## src/rtl/fetch_ctrl_if.sv

```systemverilog
// Instruction-memory read bus between the fetch controller and instruction memory.
//   mem_req   : read request, held until mem_ack
//   mem_addr  : read address, stable while mem_req = 1
//   mem_ack   : one-cycle pulse, mem_rdata valid
//   mem_rdata : instruction word
interface fetch_ctrl_if #(
  parameter int unsigned ADDR_W = 32
);
  logic              mem_req;
  logic [ADDR_W-1:0] mem_addr;
  logic              mem_ack;
  logic [31:0]       mem_rdata;

  modport master (output mem_req, mem_addr, input mem_ack, mem_rdata);
  modport slave  (input mem_req, mem_addr, output mem_ack, mem_rdata);
endinterface

```

## src/rtl/fetch_ctrl.sv

```systemverilog
// Instruction-fetch controller: issues one memory read per PC value, hands the
// word to decode through an output register backed by a one-entry skid buffer,
// and holds the PC (stall) until the fetch at the current address is captured.
//   Clk, Clrn  : clock, asynchronous active-low reset
//   pc         : current PC value
//   flush      : redirect, PC loads a branch/jump target this cycle
//   id_stall   : decode cannot accept an instruction this cycle
//   stall      : combinational PC hold (1 = hold)
//   mem        : instruction-memory read bus (master side)
//   inst, inst_pc, inst_valid : instruction to decode, its address, valid flag
module fetch_ctrl #(
  parameter logic [31:0] NOP_INST = 32'h0000_0000,
  parameter int unsigned ADDR_W   = 32
) (
  input  logic              Clk,
  input  logic              Clrn,
  input  logic [ADDR_W-1:0] pc,
  input  logic              flush,
  input  logic              id_stall,
  output logic              stall,
  fetch_ctrl_if.master      mem,
  output logic [31:0]       inst,
  output logic [ADDR_W-1:0] inst_pc,
  output logic              inst_valid
);

  typedef enum logic [1:0] {IDLE, WAIT, DRAIN, FULL} state_t;

  state_t            state, state_n;
  logic              req_q, req_n;
  logic [ADDR_W-1:0] addr_q, addr_n;
  logic [31:0]       inst_n;
  logic [ADDR_W-1:0] inst_pc_n;
  logic              inst_valid_n;
  logic [31:0]       skid_data, skid_data_n;
  logic [ADDR_W-1:0] skid_pc, skid_pc_n;

  assign mem.mem_req  = req_q;
  assign mem.mem_addr = addr_q;

  // PC advances only on the cycle the fetch at its address is acknowledged,
  // or immediately on redirect.
  assign stall = flush ? 1'b0 : !((state == WAIT) && mem.mem_ack);

  // State and datapath registers.
  always_ff @(posedge Clk or negedge Clrn) begin
    if (!Clrn) begin
      state      <= IDLE;
      req_q      <= 1'b0;
      addr_q     <= '0;
      inst       <= NOP_INST;
      inst_pc    <= '0;
      inst_valid <= 1'b0;
      skid_data  <= NOP_INST;
      skid_pc    <= '0;
    end else begin
      state      <= state_n;
      req_q      <= req_n;
      addr_q     <= addr_n;
      inst       <= inst_n;
      inst_pc    <= inst_pc_n;
      inst_valid <= inst_valid_n;
      skid_data  <= skid_data_n;
      skid_pc    <= skid_pc_n;
    end
  end

  // Next-state and datapath selection.
  always_comb begin
    state_n      = state;
    req_n        = req_q;
    addr_n       = addr_q;
    inst_n       = inst;
    inst_pc_n    = inst_pc;
    inst_valid_n = inst_valid && id_stall;  // decode consumes when not stalled
    skid_data_n  = skid_data;
    skid_pc_n    = skid_pc;

    unique case (state)
      IDLE: begin
        // On redirect the new target is issued on the following cycle.
        if (!flush) begin
          req_n   = 1'b1;
          addr_n  = pc;
          state_n = WAIT;
        end
      end
      WAIT: begin
        if (flush) begin
          if (mem.mem_ack) begin
            req_n   = 1'b0;
            state_n = IDLE;
          end else begin
            state_n = DRAIN;
          end
        end else if (mem.mem_ack) begin
          req_n = 1'b0;
          if (!inst_valid || !id_stall) begin
            inst_n       = mem.mem_rdata;
            inst_pc_n    = addr_q;
            inst_valid_n = 1'b1;
            state_n      = IDLE;
          end else begin
            skid_data_n = mem.mem_rdata;
            skid_pc_n   = addr_q;
            state_n     = FULL;
          end
        end
      end
      FULL: begin
        if (flush) begin
          state_n = IDLE;
        end else if (!id_stall) begin
          inst_n       = skid_data;
          inst_pc_n    = skid_pc;
          inst_valid_n = 1'b1;
          state_n      = IDLE;
        end
      end
      DRAIN: begin
        // Outstanding read from before the redirect; its data is dropped.
        if (mem.mem_ack) begin
          req_n   = 1'b0;
          state_n = IDLE;
        end
      end
      default: state_n = IDLE;
    endcase

    // Redirect discards everything already fetched.
    if (flush) begin
      inst_valid_n = 1'b0;
      inst_n       = NOP_INST;
    end
  end

endmodule

```

## src/flat_wrapper.sv

```systemverilog
// flat-port wrapper written by rule: the top's interface ports become plain ports
module fetch_ctrl_flat 
#(
  parameter logic [31:0] NOP_INST = 32'h0000_0000,
  parameter int unsigned ADDR_W   = 32
)
  (Clk, Clrn, pc, flush, id_stall, stall, inst, inst_pc, inst_valid, mem_mem_req, mem_mem_addr, mem_mem_ack, mem_mem_rdata);
  fetch_ctrl_if #(.ADDR_W(ADDR_W)) mem_i ();
  input  logic Clk;
  input  logic Clrn;
  input  logic [ADDR_W-1:0] pc;
  input  logic flush;
  input  logic id_stall;
  output logic stall;
  output logic [31:0] inst;
  output logic [ADDR_W-1:0] inst_pc;
  output logic inst_valid;
  output wire logic [$bits(mem_i.mem_req)-1:0] mem_mem_req;
  output wire logic [$bits(mem_i.mem_addr)-1:0] mem_mem_addr;
  input wire logic [$bits(mem_i.mem_ack)-1:0] mem_mem_ack;
  input wire logic [$bits(mem_i.mem_rdata)-1:0] mem_mem_rdata;
  assign mem_mem_req = mem_i.mem_req;
  assign mem_mem_addr = mem_i.mem_addr;
  assign mem_i.mem_ack = mem_mem_ack;
  assign mem_i.mem_rdata = mem_mem_rdata;
  fetch_ctrl #(.NOP_INST(NOP_INST), .ADDR_W(ADDR_W)) u_core (.Clk(Clk), .Clrn(Clrn), .pc(pc), .flush(flush), .id_stall(id_stall), .stall(stall), .mem(mem_i), .inst(inst), .inst_pc(inst_pc), .inst_valid(inst_valid));
endmodule
```

## config.mk

```make
export PLATFORM = asap7
export DESIGN_NAME = fetch_ctrl_flat
export DESIGN_NICKNAME = d
export VERILOG_FILES = /design/src/rtl/fetch_ctrl_if.sv /design/src/rtl/fetch_ctrl.sv /design/src/flat_wrapper.sv
export SDC_FILE = /design/constraint.sdc
export NUM_CORES = 1
export LEC_CHECK = 0
export ABC_AREA = 1
export BUFFER_PORTS_ARGS = -buffer_cell BUFx2_ASAP7_75t_R
export CAP_MARGIN = 0
export CORE_ASPECT_RATIO = 1.25
export CORE_MARGIN = 0.5
export CORE_UTILIZATION = 55
export CORNER = BC
export DETAILED_ROUTE_END_ITERATION = 8
export HOLD_SLACK_MARGIN = 15.0
export PLACE_DENSITY = 0.79
export SETUP_SLACK_MARGIN = 10.0
export SLEW_MARGIN = 20
export SYNTH_ARGS = -nofsm -noshare
export SYNTH_HDL_FRONTEND = slang
export SYNTH_SLANG_ARGS = --single-unit
```

## constraint.sdc

```tcl
# times in ps, capacitances in fF
create_clock -name Clk -period 355 [get_ports Clk]
set_input_delay 0 -clock Clk [delete_from_list [all_inputs] [get_ports Clk]]
set_output_delay 0 -clock Clk [all_outputs]
set_load 2 [all_outputs]
```

After elaboration in Yosys (flattened, before gate mapping). Index checks and enable logic that the tools add are counted.

Input bits: 69. Logic and storage cells: 70. Register bits: 164. Output and inout bits: 99.

Bitwise gates (word level): 2. Equal/unequal tests: 14. Mux-type cells: 29. Reduce and logical (&&, ||, !) cells: 17.

Operators with widths (number): 32-bit two-way mux (9); 32-bit one-hot mux with 2 select lines (2); 2-bit two-way mux (8); 2-bit inequality test, second input constant (7); 4-bit AND reduction (3); 3-bit inequality test, second input constant (3); 2-bit one-hot mux with 4 select lines (1); 1-bit two-way mux (7); 6-bit AND reduction (1); 2-bit equality test, second input constant (2); 1-bit one-hot mux with 2 select lines (2); 2-bit nonzero test (2); 1-bit zero test (3); 3-bit AND reduction (1); 3-bit nonzero test (1); 2-bit by 1-bit equality test with 1-bit output, second input constant (1); 1-bit logical AND (2); 2-bit zero test (1); 2-bit by 1-bit inequality test with 1-bit output, second input constant (1); 1-bit inverter (2); 2-bit AND reduction (1); 2-bit OR reduction (1); 1-bit logical OR (1).

Logic depth before layout (Yosys ltp). Gate-level depths: netlist (run 1).

Depth after elaboration: 6. Depth in mapped cells: 9. Depth with buffers taken out: 7.

Worst setup path after synthesis (run 1). Ideal clock, no wire load.

Path type: register to register. Start point: register u_core.state[0]. End point: register u_core.inst[11]. Stages on the path, launching flop included: 9. Slack: 175.1 ps. Data required time: 340.1 ps. Setup time: 14.9 ps. Path buffers: 2. Arrival time: 165.0 ps. Clock period less this slack: 179.9 ps. Cells stage by stage: DFFASRHQNx1 BUFx6f INVx2 NAND3x1 NAND2x2 OAI21x1 BUFx6f NAND2x1 NAND2x2.

Cells in the longest elaborated chain, start to end: 3.

RTL lines: start: declaration (RTL line fetch_ctrl.sv:29) `state_t state, state_n;`; start signal: assignment (RTL line fetch_ctrl.sv:57) `state <= state_n;`; 2-bit by 1-bit equality test with 1-bit output / 2-bit equality test (equally long branches) (RTL line fetch_ctrl.sv:79) `unique case (state)`; 3-bit inequality test (no source line) (tied with other cells); 4-bit AND reduction (no source line) / 32-bit two-way mux (equally long branches); end signal: assignment (RTL line fetch_ctrl.sv:60) `inst <= inst_n;`; end: declaration (RTL line fetch_ctrl.sv:22) `output logic [31:0] inst,`.

Parallel ways exist; a longest one is shown, timed or not. A chain may end at the register's enable or synchronous reset.

Worst setup path in the final report (run 1).
Start point: register u_core.state[0]. End point: register u_core.inst_pc[21].

Cells in the longest elaborated chain, start to end: 3.

RTL lines: 2-bit by 1-bit equality test with 1-bit output / 2-bit equality test (equally long branches) (RTL line fetch_ctrl.sv:79); 2-bit inequality test (no source line) / 2-bit nonzero test (equally long branches); 6-bit AND reduction (no source line); end signal: assignment (RTL line fetch_ctrl.sv:61) `inst_pc <= inst_pc_n;`; end: declaration (RTL line fetch_ctrl.sv:23) `output logic [ADDR_W-1:0] inst_pc,`.

Parallel ways exist; a longest one is shown, timed or not.

==> metrics.log, run 1 <==
INFO  metric outcome = finished, final reports clean
INFO  metric synth.largest_area_cell = DFFASRHQNx1_ASAP7_75t_R
INFO  metric power_frac_comb = 0.515
INFO  metric max-cap-violations = 0
INFO  metric area_growth_syn_to_layout = 38.56%
INFO  metric crit_path_end = u_core.inst_pc[21]
INFO  metric wire_length_of_the_first_global_routing_pass = 4591 um
INFO  metric power_density = 19,050 nW/um2
INFO  metric cts.repair_timing.setup_buffer_count = 0
INFO  metric rrSetupSlack = 38 ps
INFO  metric vias_in_the_first_global_route = 10.20k
INFO  metric num-fill-cells = 1,104
INFO  metric post_route_cells_drive_above_1_share = 0.4230
INFO  metric final-max-slew-violation-count = 0
INFO  metric clkLatencyLatePin = 66 ps
INFO  metric mappedNetlistArea = 136.2 um2
INFO  metric sequential_cell_area_in_the_final_layout = 62.17 um2
INFO  metric place_hpwl = 1587 um
INFO  metric timing.critical_path.arrival = 366 ps
INFO  metric path_class = flip-flop to flip-flop
INFO  metric cpLargestDelayFamily = flip-flops
INFO  metric cts_root_buffer = BUFx4_ASAP7_75t_R
INFO  metric min_period = 317.4 ps
INFO  metric r2r_end = u_core.inst_pc[21]
INFO  metric mapped_avg_cell_area = 0.1342 um2
INFO  metric p_int = 0.002115 W
INFO  metric crit-reg2reg-launch = u_core.state[0]
INFO  metric detail_route.drc_violations = 0
INFO  metric cts_tree = built
INFO  metric n_antenna_cell = 0
INFO  metric grt_setup_unrepaired = no
INFO  metric globalRouteOverflowTotal = 0
INFO  metric worst_pin_slew = 228.7 ps
INFO  metric fin_worst_skew = 4.514 ps
INFO  metric drt_first_iter_violations = 230
INFO  metric r2r.worst_path.cells = 7
INFO  metric p_clk_frac = 0.174
INFO  metric finalSetupViolations = 0
INFO  metric io_pins = 168
INFO  metric critical_path_depth = 7
INFO  metric floorplan.die_area = 280.2 um2
INFO  metric die_x = 15.07 um
INFO  metric cp_cell_sequence = NOR2x2 -> BUFx6f -> BUFx16f -> NAND2x1 -> OA21x2 -> NAND3x1 -> NAND2x1
INFO  metric design.core.area = 245.5 um2
INFO  metric post-synth-top-count-cell = NAND2x1_ASAP7_75t_R
INFO  metric clock_path_buffers = 2
INFO  metric initial_core_util = 0.5547
INFO  metric avgViaCountPerCell = 5.987
INFO  metric vdd.ir_drop.worst = 0.006773 V
INFO  metric finalCritPeriodShare = 0.8940
INFO  metric die-height = 18.59 um
INFO  metric timing.final.hold_violations = 0
INFO  metric cpPeakStageDelay = 75 ps
INFO  metric cpMaxStageDelayCell = DFFASRHQNx1_ASAP7_75t_R
INFO  metric critical-path-top-cell-by-count = NAND2x1_ASAP7_75t_R
INFO  metric number_of_instances_in_the_synthesized_netlist = 1,015
INFO  metric multiInputGateArea = 58.66 um2
INFO  metric timing.critical_path.fanout_max = 69
INFO  metric bufs_and_invs_on_worst_path = 2
INFO  metric numPortBuffers = 167
INFO  metric grt.total_usage = 0.1248
INFO  metric path_clk_slew = 16 ps
INFO  metric avgRoutedWirePerCell = 1.625 um
INFO  metric yosys.cell_types.count = 23
INFO  metric ant_nets = 0
INFO  metric grt_max_degree = 130
INFO  metric fin_util = 0.7686
INFO  metric crit_path_start = u_core.state[0]
INFO  metric achievable-frequency = 3151 MHz
INFO  metric async_flop_share = 1.000
INFO  metric yosys_register_bits = 164
INFO  metric post-synth-top-area-fraction = 0.4566
INFO  metric ys_warn_count = 1
INFO  metric drtPass1Iterations = 4
INFO  metric class_of_the_worst_hold_path = primary input to flip-flop
INFO  metric cts_bufs_inserted = 17
INFO  metric synthFlopType = DFFASRHQNx1_ASAP7_75t_R
INFO  metric ranking_of_synthesized_cells_by_instance_count = NAND2x1_ASAP7_75t_R (222), INVx1_ASAP7_75t_R (199), DFFASRHQNx1_ASAP7_75t_R (164)
INFO  metric worst_setup_path_start_kind = flip-flop
INFO  metric tns = 0 ps
INFO  metric p_total = 0.003595 W
INFO  metric routabilityCongestion = 0.5495
INFO  metric share_seq_of_total_power = 0.311
INFO  metric switching_share = 0.4116
INFO  metric routed_wl = 3007 um
INFO  metric power.static_leakage = 95.35 nW
INFO  metric detailedPlace.worstSlack = 98.48 ps
INFO  metric net-switching-power = 0.001480 W
INFO  metric crit_required = 404 ps
INFO  metric timing.final.ws_setup = 37.64 ps
INFO  metric net_count_reported_at_finish = 1,777
INFO  metric setup.worst_path.end_class = flip-flop
INFO  metric synth_seq_area_share = 0.4566
INFO  metric maxSlewHeadroom = 0.2854
INFO  metric number_of_standard_cell_rows_in_the_floorplan = 65
INFO  metric synth.top_cells.by_area = DFFASRHQNx1_ASAP7_75t_R (46%), NAND2x1_ASAP7_75t_R (14%), OAI21x1_ASAP7_75t_R (8.7%)
INFO  metric clock_sink_count = 164
INFO  metric route.vias.total = 11.08k
INFO  metric cts-htree-levels = 4
-- routing by layer --
metal | wire [um] | up-vias | global-route usage | part of all wire
M1 | - | 4284 | - | -
M2 | 953 | 5917 | 0.2623 | 0.32
M3 | 1672 | 750 | 0.2812 | 0.56
M4 | 296 | 131 | 0.02822 | 0.098
M5 | 85 | 0 | 0.03326 | 0.028
M6 | 0 | 0 | 0 | 0
M7 | 0 | - | 0 | 0
-- cell families (layout without fill, tap and decap cells) --
| family | count (synthesis) | in the layout | share of synthesized area |
|---|---|---|---|
| AND/OR/NAND/NOR | 378 | 378 | 0.2693 |
| buffers and inverters | 267 | 810 | 0.1123 |
| AO/OA/AOI/OAI | 205 | 205 | 0.1615 |
| flip-flops | 164 | 164 | 0.4566 |
| other | 1 | 164 | 0.0003212 |
-- what timing repair did --
action,CTS,global route
resized for setup,0,0
hold buffers,293,95
endpoints found under the hold margin,301,60
endpoints found under the setup margin,0,0
-- tightest hold or removal path, cell delays in order --
cell                delay, ps
BUFx2_ASAP7_75t_R          10
BUFx2_ASAP7_75t_R          12
BUFx2_ASAP7_75t_R          12
BUFx2_ASAP7_75t_R          12
AND3x1_ASAP7_75t_R         11
BUFx2_ASAP7_75t_R          13
AO21x1_ASAP7_75t_R         12
BUFx2_ASAP7_75t_R          13
-- sequential cells by signal, indices dropped and copies added (netlist names) --
signal,flops
u_core.mem.mem_addr,32
u_core.inst_valid,1
u_core.skid_pc,32
u_core.inst_pc,32
u_core.skid_data,32
u_core.mem.mem_req,1
u_core.state,2
u_core.inst,32
-- area by class of cell --
type	instances	share of cell area
inverters	203	0.04768
clock inverters	12	0.005873
flip-flops and latches	164	0.3295
repair buffers	575	0.2272
tie cells	164	0.03802
multi-input cells	583	0.3109
well taps	130	0.02009
clock buffers	20	0.02071
-- layout by cell type (no fill, tap or decap), types with 13 or more instances in the layout --
master                   count
BUFx3_ASAP7_75t_R           13
AND2x2_ASAP7_75t_R          34
AO21x1_ASAP7_75t_R          34
TIEHIx1_ASAP7_75t_R        164
AND3x1_ASAP7_75t_R          32
NOR2x1_ASAP7_75t_R          38
DFFASRHQNx1_ASAP7_75t_R    164
OA21x2_ASAP7_75t_R          64
OAI21x1_ASAP7_75t_R        102
NAND2x1_ASAP7_75t_R        222
BUFx10_ASAP7_75t_R          16
NAND3x1_ASAP7_75t_R         33
NAND2x2_ASAP7_75t_R         13
BUFx2_ASAP7_75t_R          555
INVx1_ASAP7_75t_R          198
-- power by group through the flow --
| stage | sequential [W] | clock, W | combinational [W] |
|---|---|---|---|
| final | 0.00112 | 0.000624 | 0.00185 |
| after global routing | 0.00113 | 0.000646 | 0.00193 |
| after CTS | 0.00112 | 0.000626 | 0.00179 |
| after detailed placement | 0.00113 | 0 | 0.00157 |
| after global placement | 0.00113 | 0 | 0.00155 |
| after floorplan | 0.00110 | 0 | 0.00131 |
-- metrics by stage --
stage | hold WS (ps) | std cells | instance area [um2]
2_1_floorplan | -16.90 | 1178 | 143.3
3_3_place_gp | -4.897 | 1430 | 155.0
3_5_place_dp | -5.466 | 1430 | 155.0
4_1_cts | -5.986 | 1755 | 181.4
5_1_grt | 15.30 | 1851 | 188.7
6_report | 16.30 | 1851 | 188.7
-- how the worst min path moves through the flow --
stage | depth (start not counted) | end | start
after global placement | 1 | u_core.inst[9] | Clrn
after global routing | 8 | u_core.mem.mem_addr[19] | pc[19]
after floorplan | 0 | u_core.inst[0] | Clrn
final | 8 | u_core.mem.mem_addr[10] | pc[10]
after detailed placement | 1 | u_core.inst[8] | Clrn
after CTS | 7 | u_core.skid_data[28] | mem_mem_rdata[28]
(Power assumes the default switching activity.)
==> inputs of run 2 (changes only) <==
GPL_ROUTABILITY_DRIVEN = 1   (was unset)
clock period = 385 ps   (was 355 ps; I/O delays follow)
==> metrics.log, run 2 (synthesized netlist as in run 1, its figures left out) <==
INFO  metric outcome = finished, final reports clean
INFO  metric leading_cell_types_in_the_layout_fill_and_taps_excluded = BUFx2_ASAP7_75t_R (551), NAND2x1_ASAP7_75t_R (222), INVx1_ASAP7_75t_R (198)
INFO  metric worst_setup_path_start_kind = flip-flop
INFO  metric p_clk_frac = 0.172
INFO  metric crit-reg2reg-launch = u_core.state[0]
INFO  metric cts-htree-levels = 4
INFO  metric maxSlewHeadroom = 0.1786
INFO  metric most_frequent_standard_cell_in_the_layout_excluding_fill_and_tap_cells = BUFx2_ASAP7_75t_R
INFO  metric net_count_reported_at_finish = 1,768
INFO  metric timing.hold.worst.start = pc[26]
INFO  metric rrSetupSlack = 89 ps
INFO  metric cts_root_buffer = BUFx4_ASAP7_75t_R
INFO  metric class_of_the_worst_hold_path = primary input to flip-flop
INFO  metric net-switching-power = 0.001362 W
INFO  metric post_route_cells_drive_above_1_share = 0.4200
INFO  metric vias_in_the_first_global_route = 9,909
INFO  metric min_period = 296.3 ps
INFO  metric detail_route.drc_violations = 0
INFO  metric initial_core_util = 0.5547
INFO  metric number_of_standard_cell_rows_in_the_floorplan = 65
INFO  metric clock_sink_count = 164
INFO  metric setup.worst_path.end_class = flip-flop
INFO  metric fin_worst_skew = 4.067 ps
INFO  metric io_pins = 168
INFO  metric routabilityCongestion = 0.5316
INFO  metric design.core.area = 245.5 um2
INFO  metric cts_bufs_inserted = 17
INFO  metric clkLatencyLatePin = 64 ps
INFO  metric die-height = 18.59 um
INFO  metric drt_first_iter_violations = 212
INFO  metric achievable-frequency = 3374 MHz
INFO  metric clock_path_buffers = 2
INFO  metric p_int = 0.001945 W
INFO  metric ctsHoldBuffers = 292
INFO  metric grt_max_degree = 130
INFO  metric place_hpwl = 1564 um
INFO  metric avgViaCountPerCell = 5.941
INFO  metric timing.final.hold_violations = 0
INFO  metric path_clk_slew = 14 ps
INFO  metric floorplan.die_area = 280.2 um2
INFO  metric share_seq_of_total_power = 0.311
INFO  metric final-max-slew-violation-count = 0
INFO  metric power.static_leakage = 94.31 nW
INFO  metric finalCritPeriodShare = 0.7697
INFO  metric die_x = 15.07 um
INFO  metric max-cap-violations = 0
INFO  metric power_frac_comb = 0.516
INFO  metric drtPass1Iterations = 4
INFO  metric timing.critical_path.arrival = 344 ps
INFO  metric path_class = flip-flop to flip-flop
INFO  metric area_growth_syn_to_layout = 38.11%
INFO  metric globalRouteOverflowTotal = 0
INFO  metric avgRoutedWirePerCell = 1.613 um
INFO  metric routed_wl = 2971 um
INFO  metric grt.total_usage = 0.1240
INFO  metric fin_util = 0.7661
INFO  metric n_antenna_cell = 0
INFO  metric numPortBuffers = 167
INFO  metric vdd.ir_drop.worst = 0.006318 V
INFO  metric tns = 0 ps
INFO  metric crit_path_start = u_core.state[0]
INFO  metric wire_length_of_the_first_global_routing_pass = 4545 um
INFO  metric finalSetupViolations = 0
INFO  metric route.vias.total = 10.94k
INFO  metric grt_setup_unrepaired = no
INFO  metric cts_tree = built
INFO  metric crit_required = 433 ps
INFO  metric ant_nets = 0
INFO  metric power_density = 17,590 nW/um2
INFO  metric timing.critical_path.fanout_max = 129
INFO  metric post_cts.resized_instances = 0
INFO  metric worst_pin_slew = 262.9 ps
INFO  metric cts.repair_timing.setup_buffer_count = 0
INFO  metric switching_share = 0.4118
INFO  metric p_total = 0.003308 W
==> run 2: worst paths after layout <==
path / to / cells after the start
hold reg to reg: u_core.skid_pc[0] / 1
min in group asynchronous: u_core.inst[9] / 8
setup / recovery: u_core.inst_pc[22] / 6
hold / removal: u_core.mem.mem_addr[26] / 8
max in group asynchronous: u_core.mem.mem_addr[2] / 11
setup reg to reg: u_core.inst_pc[22] / 6
==> run 2: per-stage QoR <==
step / instance area (um2) / hold slack (ps) / instances / setup slack (ps)
2_1_floorplan: 143.3 / -16.90 / 1178 / 205.1
3_3_place_gp: 154.4 / 15.86 / 1423 / 127.9
3_5_place_dp: 154.4 / 15.40 / 1423 / 124.7
4_1_cts: 180.6 / -6.534 / 1747 / 107.1
5_1_grt: 188.1 / 15.69 / 1842 / 89.56
6_report: 188.1 / 18.60 / 1842 / 88.65
==> run 2: power groups by stage <==
stage                     Clock, W  Sequential [W]  Combinational (W)
after global placement           0         0.00104            0.00143
after global routing      0.000595         0.00104            0.00178
final                     0.000570         0.00103            0.00171
after floorplan                  0         0.00102            0.00121
after CTS                 0.000574         0.00103            0.00165
after detailed placement         0         0.00104            0.00144
==> run 2: area by class of cell <==
class / count / area (um2)
flip-flops and latches: 164 / 62.17
tie cells: 164 / 7.173
inverters: 203 / 8.996
fillers: 1062 / 57.40
well taps: 130 / 3.791
multi-input cells: 583 / 58.66
clock inverters: 13 / 1.196
repair buffers: 566 / 42.30
clock buffers: 19 / 3.776
==> run 2: metal layers <==
layer / global-route usage / up-vias / wire length (um)
M1: - / 4266 / -
M2: 0.2709 / 5869 / 963
M3: 0.2715 / 699 / 1644
M6: 0 / 0 / 0
M7: 0 / - / 0
M4: 0.03091 / 109 / 279
M5: 0.02961 / 0 / 84
==> run 2: critical path, stage by stage, from the launching register on <==
cell and delay (ps):
DFFASRHQNx1_ASAP7_75t_R 75, NOR2x2_ASAP7_75t_R 18, BUFx6f_ASAP7_75t_R 34, NAND2x1_ASAP7_75t_R 34, OA21x2_ASAP7_75t_R 21, NAND3x1_ASAP7_75t_R 9, NAND2x1_ASAP7_75t_R 12
